<file path="config.mk">
export PLATFORM = ihp-sg13g2
export DESIGN_NAME = mem_arbiter
export DESIGN_NICKNAME = d
export VERILOG_FILES = /design/src/rtl/mem_arbiter.sv
export SDC_FILE = /design/constraint.sdc
export NUM_CORES = 1
export LEC_CHECK = 0
export BUFFER_PORTS_ARGS = -buffer_cell sg13g2_buf_2
export CORE_MARGIN = 20
export CORE_UTILIZATION = 48
export DETAILED_ROUTE_END_ITERATION = 16
export HOLD_SLACK_MARGIN = 0.12
export PLACE_DENSITY = 0.88
export SLEW_MARGIN = 20
export SYNTH_ARGS = -nofsm -noshare
export SYNTH_HDL_FRONTEND = slang
export SYNTH_SLANG_ARGS = --single-unit
export TNS_END_PERCENT = 1
</file>
<file path="constraint.sdc">
create_clock -name clk -period 1.4 [get_ports clk]
set_input_delay 0.21 -clock clk [delete_from_list [all_inputs] [get_ports clk]]
set_output_delay 0.21 -clock clk [all_outputs]
set_load 0.05 [all_outputs]
</file>
<file path="src/rtl/mem_arbiter.sv">
// mem_arbiter: shares one memory port between instruction fetch and data accesses, one access in flight
module mem_arbiter #(
   parameter int unsigned STARVE_LIMIT = 4
) (
   input  logic        clk,
   input  logic        rst,
   input  logic        if_req,
   input  logic [31:0] if_addr,
   input  logic        flush_f,
   output logic        if_valid,
   output logic [31:0] if_data,
   input  logic        dm_req,
   input  logic        dm_we,
   input  logic [31:0] dm_addr,
   input  logic [31:0] dm_wdata,
   input  logic [3:0]  dm_be,
   output logic        dm_done,
   output logic [31:0] dm_rdata,
   output logic        dm_stall,
   output logic        mem_req,
   output logic        mem_we,
   output logic [31:0] mem_addr,
   output logic [31:0] mem_wdata,
   output logic [3:0]  mem_be,
   input  logic        mem_ack,
   input  logic [31:0] mem_rdata
);
   typedef enum logic [1:0] {IDLE, FETCH, DATA} state_t;
   localparam logic [3:0] LIMIT = 4'(STARVE_LIMIT);
   state_t      state_q, state_d;
   logic [3:0]  starve_cnt_q, starve_cnt_d;
   logic        drop_q, drop_d;
   logic        mem_req_q, mem_req_d;
   logic        mem_we_q, mem_we_d;
   logic [31:0] mem_addr_q, mem_addr_d;
   logic [31:0] mem_wdata_q, mem_wdata_d;
   logic [3:0]  mem_be_q, mem_be_d;
   logic        data_win;
   assign data_win = dm_req && (!if_req || starve_cnt_q < LIMIT);
   // next state: arbitrate only from IDLE, then hold the request until the ack retires it
   always_comb begin
      state_d      = state_q;
      starve_cnt_d = starve_cnt_q;
      drop_d       = drop_q;
      mem_req_d    = mem_req_q;
      mem_we_d     = mem_we_q;
      mem_addr_d   = mem_addr_q;
      mem_wdata_d  = mem_wdata_q;
      mem_be_d     = mem_be_q;
      case (state_q)
         IDLE: begin
            drop_d = 1'b0;
            if (data_win) begin
               state_d      = DATA;
               mem_req_d    = 1'b1;
               mem_we_d     = dm_we;
               mem_addr_d   = dm_addr;
               mem_wdata_d  = dm_wdata;
               mem_be_d     = dm_be;
               starve_cnt_d = (if_req && starve_cnt_q < LIMIT) ? starve_cnt_q + 4'd1 : starve_cnt_q;
            end else if (if_req) begin
               state_d      = FETCH;
               mem_req_d    = 1'b1;
               mem_we_d     = 1'b0;
               mem_addr_d   = if_addr;
               mem_be_d     = 4'hF;
               starve_cnt_d = '0;
            end
         end
         FETCH: begin
            drop_d = drop_q || flush_f;
            if (mem_ack) begin
               state_d   = IDLE;
               mem_req_d = 1'b0;
               drop_d    = 1'b0;
            end
         end
         DATA: begin
            if (mem_ack) begin
               state_d   = IDLE;
               mem_req_d = 1'b0;
            end
         end
         default: state_d = IDLE;
      endcase
   end
   // state and registered memory request fields
   always_ff @(posedge clk) begin
      if (rst) begin
         state_q      <= IDLE;
         starve_cnt_q <= '0;
         drop_q       <= 1'b0;
         mem_req_q    <= 1'b0;
         mem_we_q     <= 1'b0;
         mem_addr_q   <= '0;
         mem_wdata_q  <= '0;
         mem_be_q     <= '0;
      end else begin
         state_q      <= state_d;
         starve_cnt_q <= starve_cnt_d;
         drop_q       <= drop_d;
         mem_req_q    <= mem_req_d;
         mem_we_q     <= mem_we_d;
         mem_addr_q   <= mem_addr_d;
         mem_wdata_q  <= mem_wdata_d;
         mem_be_q     <= mem_be_d;
      end
   end
   assign mem_req   = mem_req_q;
   assign mem_we    = mem_we_q;
   assign mem_addr  = mem_addr_q;
   assign mem_wdata = mem_wdata_q;
   assign mem_be    = mem_be_q;
   assign if_valid  = (state_q == FETCH) && mem_ack && !drop_q && !flush_f;
   assign dm_done   = (state_q == DATA) && mem_ack;
   assign dm_stall  = dm_req && !dm_done;
   assign if_data   = mem_rdata;
   assign dm_rdata  = mem_rdata;
endmodule

</file>
<file path="ihp-sg13g2_excerpts/config.mk">
# From ihp-sg13g2/config.mk (excerpt)
# A value set with ?= is a default, which the design's own settings replace.
export DONT_USE_CELLS += \
sg13g2_lgcp_1 \
sg13g2_sighold \
sg13g2_slgcp_1 \
sg13g2_dfrbp_2
export CORE_MARGIN ?= 17.5
export PLACE_DENSITY ?= 0.65
export MIN_ROUTING_LAYER    ?= Metal2
export MAX_ROUTING_LAYER    ?= Metal5
</file>
<file path="ihp-sg13g2_excerpts/tech.lef">
# From ihp-sg13g2/lef/sg13g2_tech.lef (excerpt)
LAYER Metal2
  TYPE ROUTING ;
  DIRECTION VERTICAL ;
  PITCH 0.48 ;
  WIDTH 0.20 ;
END Metal2
LAYER Metal3
  TYPE ROUTING ;
  DIRECTION HORIZONTAL ;
  PITCH 0.42 ;
  WIDTH 0.20 ;
END Metal3
LAYER Metal4
  TYPE ROUTING ;
  DIRECTION VERTICAL ;
  PITCH 0.48 ;
  WIDTH 0.20 ;
END Metal4
LAYER Metal5
  TYPE ROUTING ;
  DIRECTION HORIZONTAL ;
  PITCH 0.42 ;
  WIDTH 0.20 ;
END Metal5
# From ihp-sg13g2/lef/sg13g2_stdcell.lef (excerpt)
SITE CoreSite
  CLASS CORE ;
  SIZE 0.48 BY 3.78 ;
END CoreSite
</file>
<file path="ihp-sg13g2_excerpts/setRC.tcl">
# From ihp-sg13g2/setRC.tcl (excerpt)
# Resistance in kohm and capacitance in pF, per um of wire. Final timing uses extracted values instead.
set_layer_rc -layer Metal2 -resistance 2.53519E-03 -capacitance 1.69121E-04
set_layer_rc -layer Metal3 -resistance 1.54329E-03 -capacitance 1.82832E-04
set_layer_rc -layer Metal4 -resistance 6.31424E-04 -capacitance 1.66454E-04
set_layer_rc -layer Metal5 -resistance 6.84051E-04 -capacitance 8.57431E-05
set_wire_rc -signal -resistance 2.07259E-03 -capacitance 1.73072E-04
set_wire_rc -clock -resistance 2.48603E-03 -capacitance 1.44812E-04
</file>
<file path="ihp-sg13g2_excerpts/cells.lib">
/* Excerpt of the cell library that the flow read, with its values unchanged. Cells: for some kinds
   of gate, the type with the most total area after synthesis of run 1. Some cells of the worst
   setup path after synthesis of run 1 are included. Some of that path's arcs have their delay
   table, with only the index points near the path's slews and loads. Other cells, attributes and
   tables are omitted. */
/* ihp-sg13g2/lib/sg13g2_stdcell_typ_1p20V_25C.lib */
library (sg13g2_stdcell_typ_1p20V_25C) {
  delay_model : table_lookup;
  capacitive_load_unit (1,pf);
  leakage_power_unit : "1pW";
  time_unit : "1ns";
  voltage_unit : "1V";
  input_threshold_pct_fall : 50;
  input_threshold_pct_rise : 50;
  nom_temperature : 25;
  nom_voltage : 1.2;
  output_threshold_pct_fall : 50;
  output_threshold_pct_rise : 50;
  slew_lower_threshold_pct_fall : 20;
  slew_lower_threshold_pct_rise : 20;
  slew_upper_threshold_pct_fall : 80;
  slew_upper_threshold_pct_rise : 80;
  operating_conditions (sg13g2_stdcell_typ_1p20V_25C) {
    process : 1;
    temperature : 25;
    voltage : 1.2;
  }
  lu_table_template (TIMING_DELAY_7x7ds1) {
    variable_1 : input_net_transition;
    variable_2 : total_output_net_capacitance;
  }
  cell (sg13g2_a21oi_1) {
    area : 9.072;
    cell_leakage_power : 114.477;
    pin (Y) {
      direction : "output";
      function : "!((A1*A2)+B1)";
    }
    pin (A1) {
      direction : "input";
      capacitance : 0.00301392;
    }
    pin (A2) {
      direction : "input";
      capacitance : 0.00304949;
    }
    pin (B1) {
      direction : "input";
      capacitance : 0.00287829;
    }
  }
  cell (sg13g2_buf_1) {
    area : 7.2576;
    cell_leakage_power : 110.317;
    pin (X) {
      direction : "output";
      function : "A";
    }
    pin (A) {
      direction : "input";
      capacitance : 0.00226339;
    }
  }
  cell (sg13g2_dfrbpq_1) {
    area : 48.9888;
    cell_leakage_power : 510.516;
    pin (Q) {
      direction : "output";
      function : "IQ";
      timing () {
        related_pin : "CLK";
        timing_sense : non_unate;
        timing_type : rising_edge;
        cell_fall (TIMING_DELAY_7x7ds1) {
          index_1 ("0.0186, 0.0966");
          index_2 ("0.001, 0.0234");
          values ( \
            "0.154285, 0.209118", \
            "0.191894, 0.246853" \
          );
        }
      }
    }
    pin (CLK) {
      direction : "input";
      capacitance : 0.00276968;
    }
    pin (D) {
      direction : "input";
      capacitance : 0.00141962;
    }
    pin (RESET_B) {
      direction : "input";
      capacitance : 0.00508666;
    }
    ff (IQ,IQN) {
      clear : "RESET_B'";
      clocked_on : "CLK";
      next_state : "D";
    }
  }
  cell (sg13g2_nand2_1) {
    area : 7.2576;
    cell_leakage_power : 81.2456;
    pin (Y) {
      direction : "output";
      function : "!(A*B)";
    }
    pin (A) {
      direction : "input";
      capacitance : 0.00288593;
    }
    pin (B) {
      direction : "input";
      capacitance : 0.00297812;
    }
  }
  cell (sg13g2_nand2b_1) {
    area : 9.072;
    pin (Y) {
      direction : "output";
      function : "!(!A_N*B)";
      timing () {
        related_pin : "A_N";
        timing_sense : positive_unate;
        timing_type : combinational;
        cell_fall (TIMING_DELAY_7x7ds1) {
          index_1 ("0.0186, 0.0966");
          index_2 ("0.001, 0.0234");
          values ( \
            "0.0626503, 0.158686", \
            "0.0948581, 0.191487" \
          );
        }
      }
    }
    pin (A_N) {
      direction : "input";
      capacitance : 0.00224218;
    }
    pin (B) {
      direction : "input";
      capacitance : 0.00302537;
    }
  }
  cell (sg13g2_nor4_1) {
    area : 10.8864;
    pin (Y) {
      direction : "output";
      function : "!(A+B+C+D)";
      timing () {
        related_pin : "D";
        timing_sense : negative_unate;
        timing_type : combinational;
        cell_rise (TIMING_DELAY_7x7ds1) {
          index_1 ("0.0186, 0.0966, 0.174");
          index_2 ("0.0234, 0.039, 0.0648, 0.108");
          values ( \
            "0.340684, 0.524092, 0.827121, 1.33399", \
            "0.36616, 0.550425, 0.854404, 1.36177", \
            "0.393262, 0.577371, 0.881373, 1.38924" \
          );
        }
      }
    }
    pin (A) {
      direction : "input";
      capacitance : 0.00298675;
    }
    pin (B) {
      direction : "input";
      capacitance : 0.003003;
    }
    pin (C) {
      direction : "input";
      capacitance : 0.00297233;
    }
    pin (D) {
      direction : "input";
      capacitance : 0.00283259;
    }
  }
}
</file>
======== Word level (Yosys, flattened, before mapping) ========
Cells that the tools add are included.
storage, ports and cells
  output and inout bits ................... 137
  bits in registers ....................... 77
  bits of input ports ..................... 139
operators by class
  $add $sub $neg .......................... 1
  $lt $le $gt $ge ......................... 1
  equality and inequality tests ........... 5
  reduce and logical (&&, ||, !) cells .... 23
  multiplexer cells ....................... 19
operators by type and width
  operator             number
  $mux 32              2
  $mux 4               5
  $logic_and 1x1->1    7
  $mux 1               6
  $mux 2               3
  $reduce_and 2->1     3
  $reduce_and 3->1     2
  $reduce_bool 2->1    3
  $add 4x1->4 const B  1
  $logic_not 1->1      4
  $lt 4x3->1 const B   1
  $ne 2x1->1 const B   2
  $pmux 1 s2           2
  $pmux 2 s2           1
  $ne 3x3->1 const B   1
  $eq 2x1->1 const B   1
  $eq 2x2->1 const B   1
  $logic_not 2->1      1
  $logic_or 1x1->1     2
  $reduce_or 2->1      1

======== Logic depth before layout (Yosys ltp) ========
Gate-level depths: netlist of run 1.
  depth after elaboration ................. 5
  gate-level depth with buffers ........... 6
  gate-level depth less buffers ........... 4

======== Worst setup path before layout of run 1 ========
OpenSTA, ideal clock, no wires.
  path type ............................... flip-flop to output port
  start point ............................. register state_q[1]
  end point ............................... output port if_valid
  stages on the path, launching flop included .. 3
  arrival time ............................ 953 ps
  setup slack ............................. 237 ps
  path buffers ............................ 0
  cells stage by stage .................... dfrbpq_1 nand2b_1 nor4_1
between the ends
  word-level cells in the longest chain between the ends .. 4
ends and longest elaborated chain
  item                            RTL line  RTL
  start, declared                 30        state_t state_q, state_d;
  start signal, assigned          99        state_q <= state_d;
  $eq 2x1->1                      114       assign if_valid = (state_q == FETCH) && mem_ack && !drop_q && !flush_f;
  $logic_and 1x1->1 (3 in a row)  114
  end, declared                   10        output logic if_valid,
No other way between the ends.

======== Worst setup path in the final report of run 1 ========
  start point ............................. input port rst
  end point ............................... register drop_q
RTL lines
  item                  RTL line  RTL
  start, declared       6         input logic rst,
  end signal, assigned  101       drop_q <= drop_d;
  end, declared         32        logic drop_q, drop_d;
No word-level cell between the ends.

======== The excerpt's cells in the synthesized netlist of run 1 ========
instances and area
  library cell                   number  total area (sq um)
  dfrbpq_1                       77      3772.1
  nand2_1                        99      718.5
  a21oi_1                        71      644.1
  buf_1                          79      573.4
  nor4_1                         2       21.8
  nand2b_1                       2       18.1
  types not in the excerpt (19)  123     1266.4
  all cells                      453     7014.4

======== Cell delays on the worst setup path before layout of run 1 ========
OpenSTA, ideal clock, no wires.
launch
  path type ............................... flip-flop to output port
  clock arrival at the launching flip-flop .. 0.0000 ns
arc by arc
  library cell  pins      edges         input transition (ns)  output load (pF)  arc delay (ns)  arrival at the output (ns)
  dfrbpq_1      CLK to Q  rise to fall  0.0000                 0.0192            0.1899          0.1899
  nand2b_1      A_N to Y  fall to fall  0.0668                 0.0050            0.0996          0.2896
  nor4_1        D to Y    fall to rise  0.0480                 0.0500            0.6634          0.9529
at the end point
  arrival time ............................ 0.9529 ns
  data required time ...................... 1.1900 ns
  setup slack ............................. 0.2371 ns

==> flow_summary.ini, run 1 <==
[critical_path]
reg2reg_slack_ns = 0.14
r2r_cells = 5
cp_cell_sequence = dlygate4sd3_1, buf_2, buf_1, buf_1, nor3_1, dlygate4sd3_1
rr_startpoint = starve_cnt_q[3]$_SDFFE_PP0P_
critPathMaxFanout = 8
crit_path_start_kind = primary input
r2r-end = mem_addr[7]$_SDFFE_PP0P_
required_ns = 1.61
cp-end-kind = flip-flop
criticalPathCategory = primary input to flip-flop
slowest_delay_ns = 0.39
cp_slowest_cell = dlygate4sd3_1
worstPathArrival_ns = 1.50

[clock_network]
clock_latency_ns = 0.33
clk_pin_slew_ns = 0.03
cts_tree = done
cts.path.max_buffers = 2
cts_root_buf = buf_4
cts_sinks = 77
cts_max_level = 4
cts_made_buffers = 17

[global_route]
first_global_vias = 4416
antenna_found_initial = 0
grt_pass1_wl_um = 35200
grt-ovfl-total = 0
grt_max_degree = 17
track_usage = 0.124

[power]
p_clk_frac = 0.245
power_density_nw_per_um2 = 546
ir_drop_v = 0.00921
p_switching_mw = 1.41
seqPwrFrac = 0.550
power_leakage_nw = 311
pwr-share-comb = 0.206
p_sw_frac = 0.236
p_int_mw = 4.57

[run_status]
violations = max-fanout violations
status = complete, but fails checks

[synthesis]
synth.area.top_cells = dfrbpq_1 54%, nand2_1 10%, a21oi_1 9.2%
synth_area_per_cell_um2 = 15.5
synthCells = 453
ys_types = 25
synth_warnings = 1
netlist.top_cell.by_area = dfrbpq_1
synth_top_area_frac = 0.538
synth_seq_area_share = 0.538
netlist_area_um2 = 7010
ys_ff_latch = 77

[placed_design]
globalplace.congestion = 0.598
dp.final_hpwl_um = 15100
dp_slack_ns = 0.0375
io_buffers = 179

[final_layout]
num_antenna_cells = 0
area_growth_pct = 56.0
n_fill_cell = 516
drive_gt1_frac = 0.266
layout_commonest_cell = buf_2
multi_input_area_um2 = 2220
fin_nets = 930
mostFrequentLayoutCells = 184 x buf_2, 102 x dlygate4sd3_1, 99 x nand2_1
seqCellArea_um2 = 3770

[route]
wl_per_cell_um = 30.6
ant_nets = 0
routed-wl-metal4_um = 1860
dr.pass1.iters = 5
routed_via_density = 5.85
via_count = 4635
wl_um = 24200
wl_metal3_um = 9970
first_iter_violations = 455
drcViolationCount = 0
wirelength_metal2_um = 12400

[min_path]
holdPathEnd = mem_addr[9]$_SDFFE_PP0P_
hp-class = primary input to flip-flop
hold_depth = 3
holdCritStartpoint = dm_addr[9]

[die]
ios = 276
die_area_um2 = 25900
die_w_um = 161
row_count = 31
start_util = 0.497
taps = 0
chipHeight_um = 161
coreArea_um2 = 14100

[sta]
rsz0062_at_grt = false
hold-worst-slack_ns = 0.143
setup_viol = 0
finalSetupTns_ns = 0
relSlewSlack = 0.905
period_needed_ns = 1.28
fin_skew_ns = 0.00524
drv_fanout = 1
worst_slack_ns = 0.116
slew_violations = 0
period_share = 0.917
tightest_slew_ns = 0.238
fmax_mhz = 779
hold_violations = 0

[flow_run]
drv_cap = 0
[cells in the mapped netlist]
| master | instances |
|---|---|
| nand2_1 | 99 |
| a22oi_1 | 1 |
| or4_1 | 1 |
| nand2b_1 | 2 |
| buf_2 | 8 |
| nor2_1 | 12 |
| nor3_1 | 6 |
| nand3_1 | 1 |
| nand4_1 | 2 |
| dfrbpq_1 | 77 |
| nor2_2 | 1 |
| buf_4 | 1 |
| nand2b_2 | 1 |
| buf_8 | 7 |
| buf_1 | 79 |
| and3_1 | 1 |
| a221oi_1 | 32 |
| o21ai_1 | 3 |
| tiehi | 1 |
| nand2_2 | 1 |
| a21oi_1 | 71 |
| and2_1 | 4 |
| nor2b_1 | 4 |
| nor4_1 | 2 |
| inv_1 | 36 |
[timing repair]
action,in CTS,in global routing
setup buffers,0,2
endpoints found under the hold margin,73,1
setup endpoints to repair,0,9
gates resized for setup,0,1
hold buffers,101,1
[sequential cells by signal, indices dropped and copies added, names as in the netlist]
signal and count:
mem_req 1, starve_cnt_q 4, drop_q 1, state_q 2, mem_we 1, mem_wdata 32
mem_be 4, mem_addr 32
[cell families after synthesis]
family                 share of synthesized area
AO/OA/AOI/OAI                              0.163
other                                    0.00103
flip-flops                                 0.538
buffers and inverters                      0.146
AND/OR/NAND/NOR                            0.152
[power groups by stage]
| stage | logic, mW | clock network (mW) | registers [mW] |
|---|---|---|---|
| 2_1_floorplan | 0.519 | 0 | 3.59 |
| 3_3_place_gp | 0.957 | 0 | 3.30 |
| 3_5_place_dp | 0.989 | 0 | 3.30 |
| 4_1_cts | 1.17 | 1.46 | 3.28 |
| 5_1_grt | 1.30 | 1.56 | 3.29 |
| 6_report | 1.23 | 1.46 | 3.29 |
[worst max-delay path by stage]
stage / from / to / slack (ns)
floorplan: state_q[1]$_SDFFE_PP0P_ / if_valid / 0.24
global placement: if_req / mem_wdata[23]$_SDFFE_PP0P_ / 0.13
detailed placement: if_req / mem_wdata[28]$_SDFFE_PP0P_ / 0.04
CTS: starve_cnt_q[3]$_SDFFE_PP0P_ / mem_wdata[28]$_SDFFE_PP0P_ / 0.05
global route: state_q[1]$_SDFFE_PP0P_ / mem_addr[2]$_SDFFE_PP0P_ / 0.02
finish: rst / drop_q$_SDFFE_PP0P_ / 0.12
[metrics by stage]
stage          instance area, um2  cells  power [mW]   util
3_5_place_dp                 8850    668        4.29  0.627
4_1_cts                     10900    789        5.91  0.772
2_1_floorplan                7570    529        4.10      -
6_report                    10900    792        5.98  0.775
3_3_place_gp                 8830    666        4.25  0.625
5_1_grt                     10900    792        6.16  0.775
[worst max-delay path: cells and delay by family]
| family | cells | cell delay [ns] |
|---|---|---|
| buffers and inverters | 5 | 1.17 |
| and+or+nand+nor | 1 | 0.10 |
[final cells by class]
cell class | count | area share
Multi-Input combinational cell | 244 | 0.202
Sequential cell | 77 | 0.345
Clock inverter | 3 | 0.00149
Inverter | 36 | 0.0179
Tie cell | 77 | 0.0511
Timing Repair Buffer | 338 | 0.347
Clock buffer | 17 | 0.0358
[per-layer routing]
| layer | part of all wire | up-vias | track usage |
|---|---|---|---|
| Metal5 | 0 | - | 0 |
| Metal4 | 0.077 | 0 | 0.0167 |
| Metal3 | 0.41 | 288 | 0.170 |
| Metal2 | 0.51 | 2235 | 0.329 |
| Metal1 | - | 2112 | - |
Power figures use the tool's default switching activity.
==> inputs of run 2 (changes only) <==
Settings changed: ABC_CLOCK_PERIOD_IN_PS from default to 1400, CORE_UTILIZATION 48 to 35, PLACE_DENSITY 0.88 to 0.67.
==> run 2 against run 1 <==
Effect of this change:
- the flow still finishes with violations (max-fanout violations)
- global-route usage down 4.2 points
- maximum frequency up 2.2%
- sequential power about the same
- worst hold slack better by 0.0023 ns
- critical path depth down 1
- highest routed layer unchanged
- combinational power down 7%
==> flow_summary.ini, run 2 (synthesis gave the netlist of run 1 again) <==
[run_status]
status = complete, but fails checks
violations = max-fanout violations

[global_route]
antenna_found_initial = 0
track_usage = 0.0817
grt_max_degree = 17
grt-ovfl-total = 0
grt_pass1_wl_um = 30100
first_global_vias = 4224

[sta]
rsz0062_at_grt = false
period_share = 0.898
finalSetupTns_ns = 0
relSlewSlack = 0.864
worst_slack_ns = 0.143
fin_skew_ns = 0.0126
hold_violations = 0
slew_violations = 0
fmax_mhz = 795
tightest_slew_ns = 0.341
setup_viol = 0
drv_fanout = 1
period_needed_ns = 1.26

[route]
dr.pass1.iters = 4
wl_um = 20400
drcViolationCount = 0
ant_nets = 0
wl_per_cell_um = 26.4
first_iter_violations = 204
routed_via_density = 5.16
via_count = 3999

[placed_design]
placed_area_um2 = 8890
io_buffers = 179
dp.final_hpwl_um = 15400
globalplace.congestion = 0.586
dp_slack_ns = 0.0999

[die]
taps = 0
coreArea_um2 = 19200
chipHeight_um = 182
ios = 276
row_count = 36
die_w_um = 182
die_area_um2 = 33000
start_util = 0.365

[final_layout]
mostFrequentLayoutCells = 184 x buf_2, 99 x nand2_1, 77 x dfrbpq_1, 77 x tiehi, 75 x dlygate4sd3_1
num_antenna_cells = 0
layout_commonest_cell = buf_2
final_cell_area_um2 = 10900
fin_nets = 913
utilization = 0.568
area_growth_pct = 55.5
drive_gt1_frac = 0.268

[flow_run]
drv_cap = 0

[clock_network]
cts_max_level = 4
cts_sinks = 77
clk_pin_slew_ns = 0.03
cts.path.max_buffers = 2
clock_latency_ns = 0.30
cts_root_buf = buf_8
cts_tree = done
cts_made_buffers = 17

[critical_path]
cp-end-kind = flip-flop
path_buf_inv = 1
r2r_cells = 5
criticalPathCategory = flip-flop to flip-flop
required_ns = 1.55
crit_path_start_kind = flip-flop
cp_top_family = compound AO/OA/AOI/OAI gates
crit_cells = 5
slowest_delay_ns = 0.26
cp_slowest_cell = and2_1
worstPathArrival_ns = 1.41
cp_cell_sequence = o21ai_1, and2_1, buf_1, a21oi_1, a221oi_1
critPathMaxFanout = 8

[min_path]
hold_depth = 3
hp-class = primary input to flip-flop

[power]
ir_drop_v = 0.0330
power_leakage_nw = 610
power_density_nw_per_um2 = 630
[run 2: per-layer routing]
metal	GRT usage	vias up	wire length [um]
Metal1	-	2076	-
Metal2	0.186	1814	10000
Metal3	0.141	109	9890
Metal4	0.00527	0	538
Metal5	0	-	0
[run 2: power by group]
part	internal (mW)	switching, mW
registers	3.21	0.0670
logic	0.455	0.688
clock network	1.71	0.735
[run 2: cell type report]
cell class                      instances  area (um2)
Clock buffer                           17         749
Multi-Input combinational cell        244        2210
Sequential cell                        77        3770
Inverter                               36         196
Tie cell                               77         559
Timing Repair Buffer                  321        3400
Clock inverter                          3        16.3
Fill cell                            1020        8300
[run 2: worst min-delay path: cells and delay by family]
family                 cells  cell delay (ns)
buffers and inverters      1             0.06
AO/OA/AOI/OAI              2             0.13
[run 2: worst paths after layout]
check / startpoint / to / slack (ns)
worst min register to register: starve_cnt_q[3]$_SDFFE_PP0P_ / starve_cnt_q[3]$_SDFFE_PP0P_ / 0.29
worst max register to register: starve_cnt_q[3]$_SDFFE_PP0P_ / mem_addr[28]$_SDFFE_PP0P_ / 0.14
worst min-delay path: dm_addr[3] / mem_addr[3]$_SDFFE_PP0P_ / 0.15
worst max-delay path: starve_cnt_q[3]$_SDFFE_PP0P_ / mem_addr[28]$_SDFFE_PP0P_ / 0.14
[run 2: stage by stage]
step                      power, mW  hold WS, ns  instances
after floorplan                4.10        0.267        529
after global placement         4.27        0.282        675
after detailed placement       4.30        0.285        677
after CTS                      6.91        0.123        768
after global routing           7.12        0.132        775
final                          6.87        0.146        775
[run 2: timing repair]
item | CTS | global route
endpoints found under the hold margin | 70 | 4
setup buffers | 0 | 3
hold buffers | 71 | 4
endpoints found under the setup margin | 0 | 1
gates resized for setup | 0 | 0
==> inputs of run 3 (changes only) <==
Settings changed: ABC_CLOCK_PERIOD_IN_PS 1400 to 1440, SKIP_LAST_GASP from default to 1.
Clock period 1.4 ns to 1.44 ns, I/O delays scaled along.
==> run 3 against run 2 <==
Effect of this change:
- the flow still finishes with violations (max-fanout violations)
- sequential share of layout area is 0.97 points higher
- clock skew decreased by 0.010 ns
- critical path depth rose by 1
- final area fell by 2.7%
- die area stayed put
- highest routed layer unchanged
- wire length decreased by 6.4%
- worst hold slack got worse by 0.013 ns
- non-clock buffer count down 25
- via count down 4.4%
- worst setup slack gained 0.058 ns
- critical path type unchanged
- maximum frequency is 1.4% higher
==> flow_summary.ini, run 3 (synthesis gave the netlist of run 1 again) <==
[run_status]
status = complete, but fails checks
violations = max-fanout violations

[sta]
hold_violations = 0
drv_fanout = 1
fmax_mhz = 807
period_needed_ns = 1.24
finalSetupTns_ns = 0
rsz0062_at_grt = false
tightest_slew_ns = 0.254
relSlewSlack = 0.899
fin_skew_ns = 0.00259
slew_violations = 0
setup_viol = 0
worst_slack_ns = 0.201
period_share = 0.861

[global_route]
antenna_found_initial = 0
grt_pass1_wl_um = 28500
grt-ovfl-total = 0
first_global_vias = 4109
track_usage = 0.0774
grt_max_degree = 17

[placed_design]
placed_area_um2 = 8780
dp.cells = 665
globalplace.congestion = 0.589
io_buffers = 179
dp_slack_ns = 0.173
dp.final_hpwl_um = 14900

[min_path]
hp-class = primary input to flip-flop

[clock_network]
cts_root_buf = buf_8
cts_made_buffers = 17
clk_pin_slew_ns = 0.03
cts_tree = done
postCtsSetupRepairBufs = 0
cts.path.max_buffers = 2
cts_max_level = 4
clock_latency_ns = 0.29
cts_sinks = 77

[die]
die_area_um2 = 33000
ios = 276
start_util = 0.365
die_w_um = 182
chipHeight_um = 182
coreArea_um2 = 19200
row_count = 36
taps = 0

[route]
routed_via_density = 5.10
drcViolationCount = 0
first_iter_violations = 191
dr.pass1.iters = 4
via_count = 3822
wl_um = 19100
wl_per_cell_um = 25.5
ant_nets = 0

[critical_path]
critPathMaxFanout = 8
crit_path_start_kind = flip-flop
required_ns = 1.59
slowest_delay_ns = 0.20
cp_slowest_cell = o21ai_1
cp-end-kind = flip-flop
worstPathArrival_ns = 1.39
cp_cell_sequence = o21ai_1, and2_1, buf_4, buf_1, a21oi_1, a221oi_1
criticalPathCategory = flip-flop to flip-flop
cp_top_family = compound AO/OA/AOI/OAI gates
path_buf_inv = 2

[final_layout]
fin_nets = 888
final_cells = 750
n_fill_cell = 1046
area_growth_pct = 51.2
layout_commonest_cell = buf_2
utilization = 0.552
final_cell_area_um2 = 10600
num_antenna_cells = 0
drive_gt1_frac = 0.280
mostFrequentLayoutCells = 188 x buf_2, 99 x nand2_1, 77 x dfrbpq_1, 77 x tiehi, 71 x a21oi_1

[power]
power_density_nw_per_um2 = 623
ir_drop_v = 0.0109
power_leakage_nw = 621

[flow_run]
drv_cap = 0
-- run 3: path summary, 6_finish.rpt --
kind / startpoint / endpoint / slack [ns] / cells past startpoint
setup / recovery: starve_cnt_q[3]$_SDFFE_PP0P_ / mem_addr[25]$_SDFFE_PP0P_ / 0.20 / 6
hold / removal: if_addr[14] / mem_addr[14]$_SDFFE_PP0P_ / 0.13 / 3
setup reg to reg: starve_cnt_q[3]$_SDFFE_PP0P_ / mem_addr[25]$_SDFFE_PP0P_ / 0.20 / 6
hold reg to reg: starve_cnt_q[3]$_SDFFE_PP0P_ / starve_cnt_q[3]$_SDFFE_PP0P_ / 0.29 / 1
-- run 3: final cells by class --
type                    instances  area (um2)  share of cell area
flip-flops and latches         77        3770               0.356
clock inverters                 3        16.3             0.00154
multi-input cells             244        2210               0.209
inverters                      36         196              0.0185
repair buffers                296        3100               0.292
clock buffers                  17         749              0.0706
tie cells                      77         559              0.0527
-- run 3: power breakdown --
part	internal [mW]	switching [mW]
sequential	3.13	0.0616
clock	1.67	0.705
combinational	0.403	0.651
-- run 3: worst register-to-register path: stages (launching register included) --
cell,delay (ns)
dfrbpq_1,0.18
o21ai_1,0.20
and2_1,0.16
buf_4,0.13
buf_1,0.17
a21oi_1,0.11
a221oi_1,0.15
-- run 3: per-layer routing --
metal	routed length, um	vias up	track usage
Metal1	-	2021	-
Metal2	9080	1722	0.172
Metal3	9610	79	0.137
Metal4	440	0	0.00419
Metal5	0	-	0
-- run 3: per-stage QoR --
stage               power [mW]  hold slack [ns]
finish                    6.61            0.133
global route              6.84            0.124
CTS                       6.66            0.120
detailed placement        4.15            0.281
global placement          4.13            0.281
floorplan                 3.99            0.267
-- run 3: timing repair --
action / 4_1_cts / 5_1_grt
endpoints found under the hold margin: 62 / 3
resized for setup: 0 / 0
hold buffers: 62 / 3
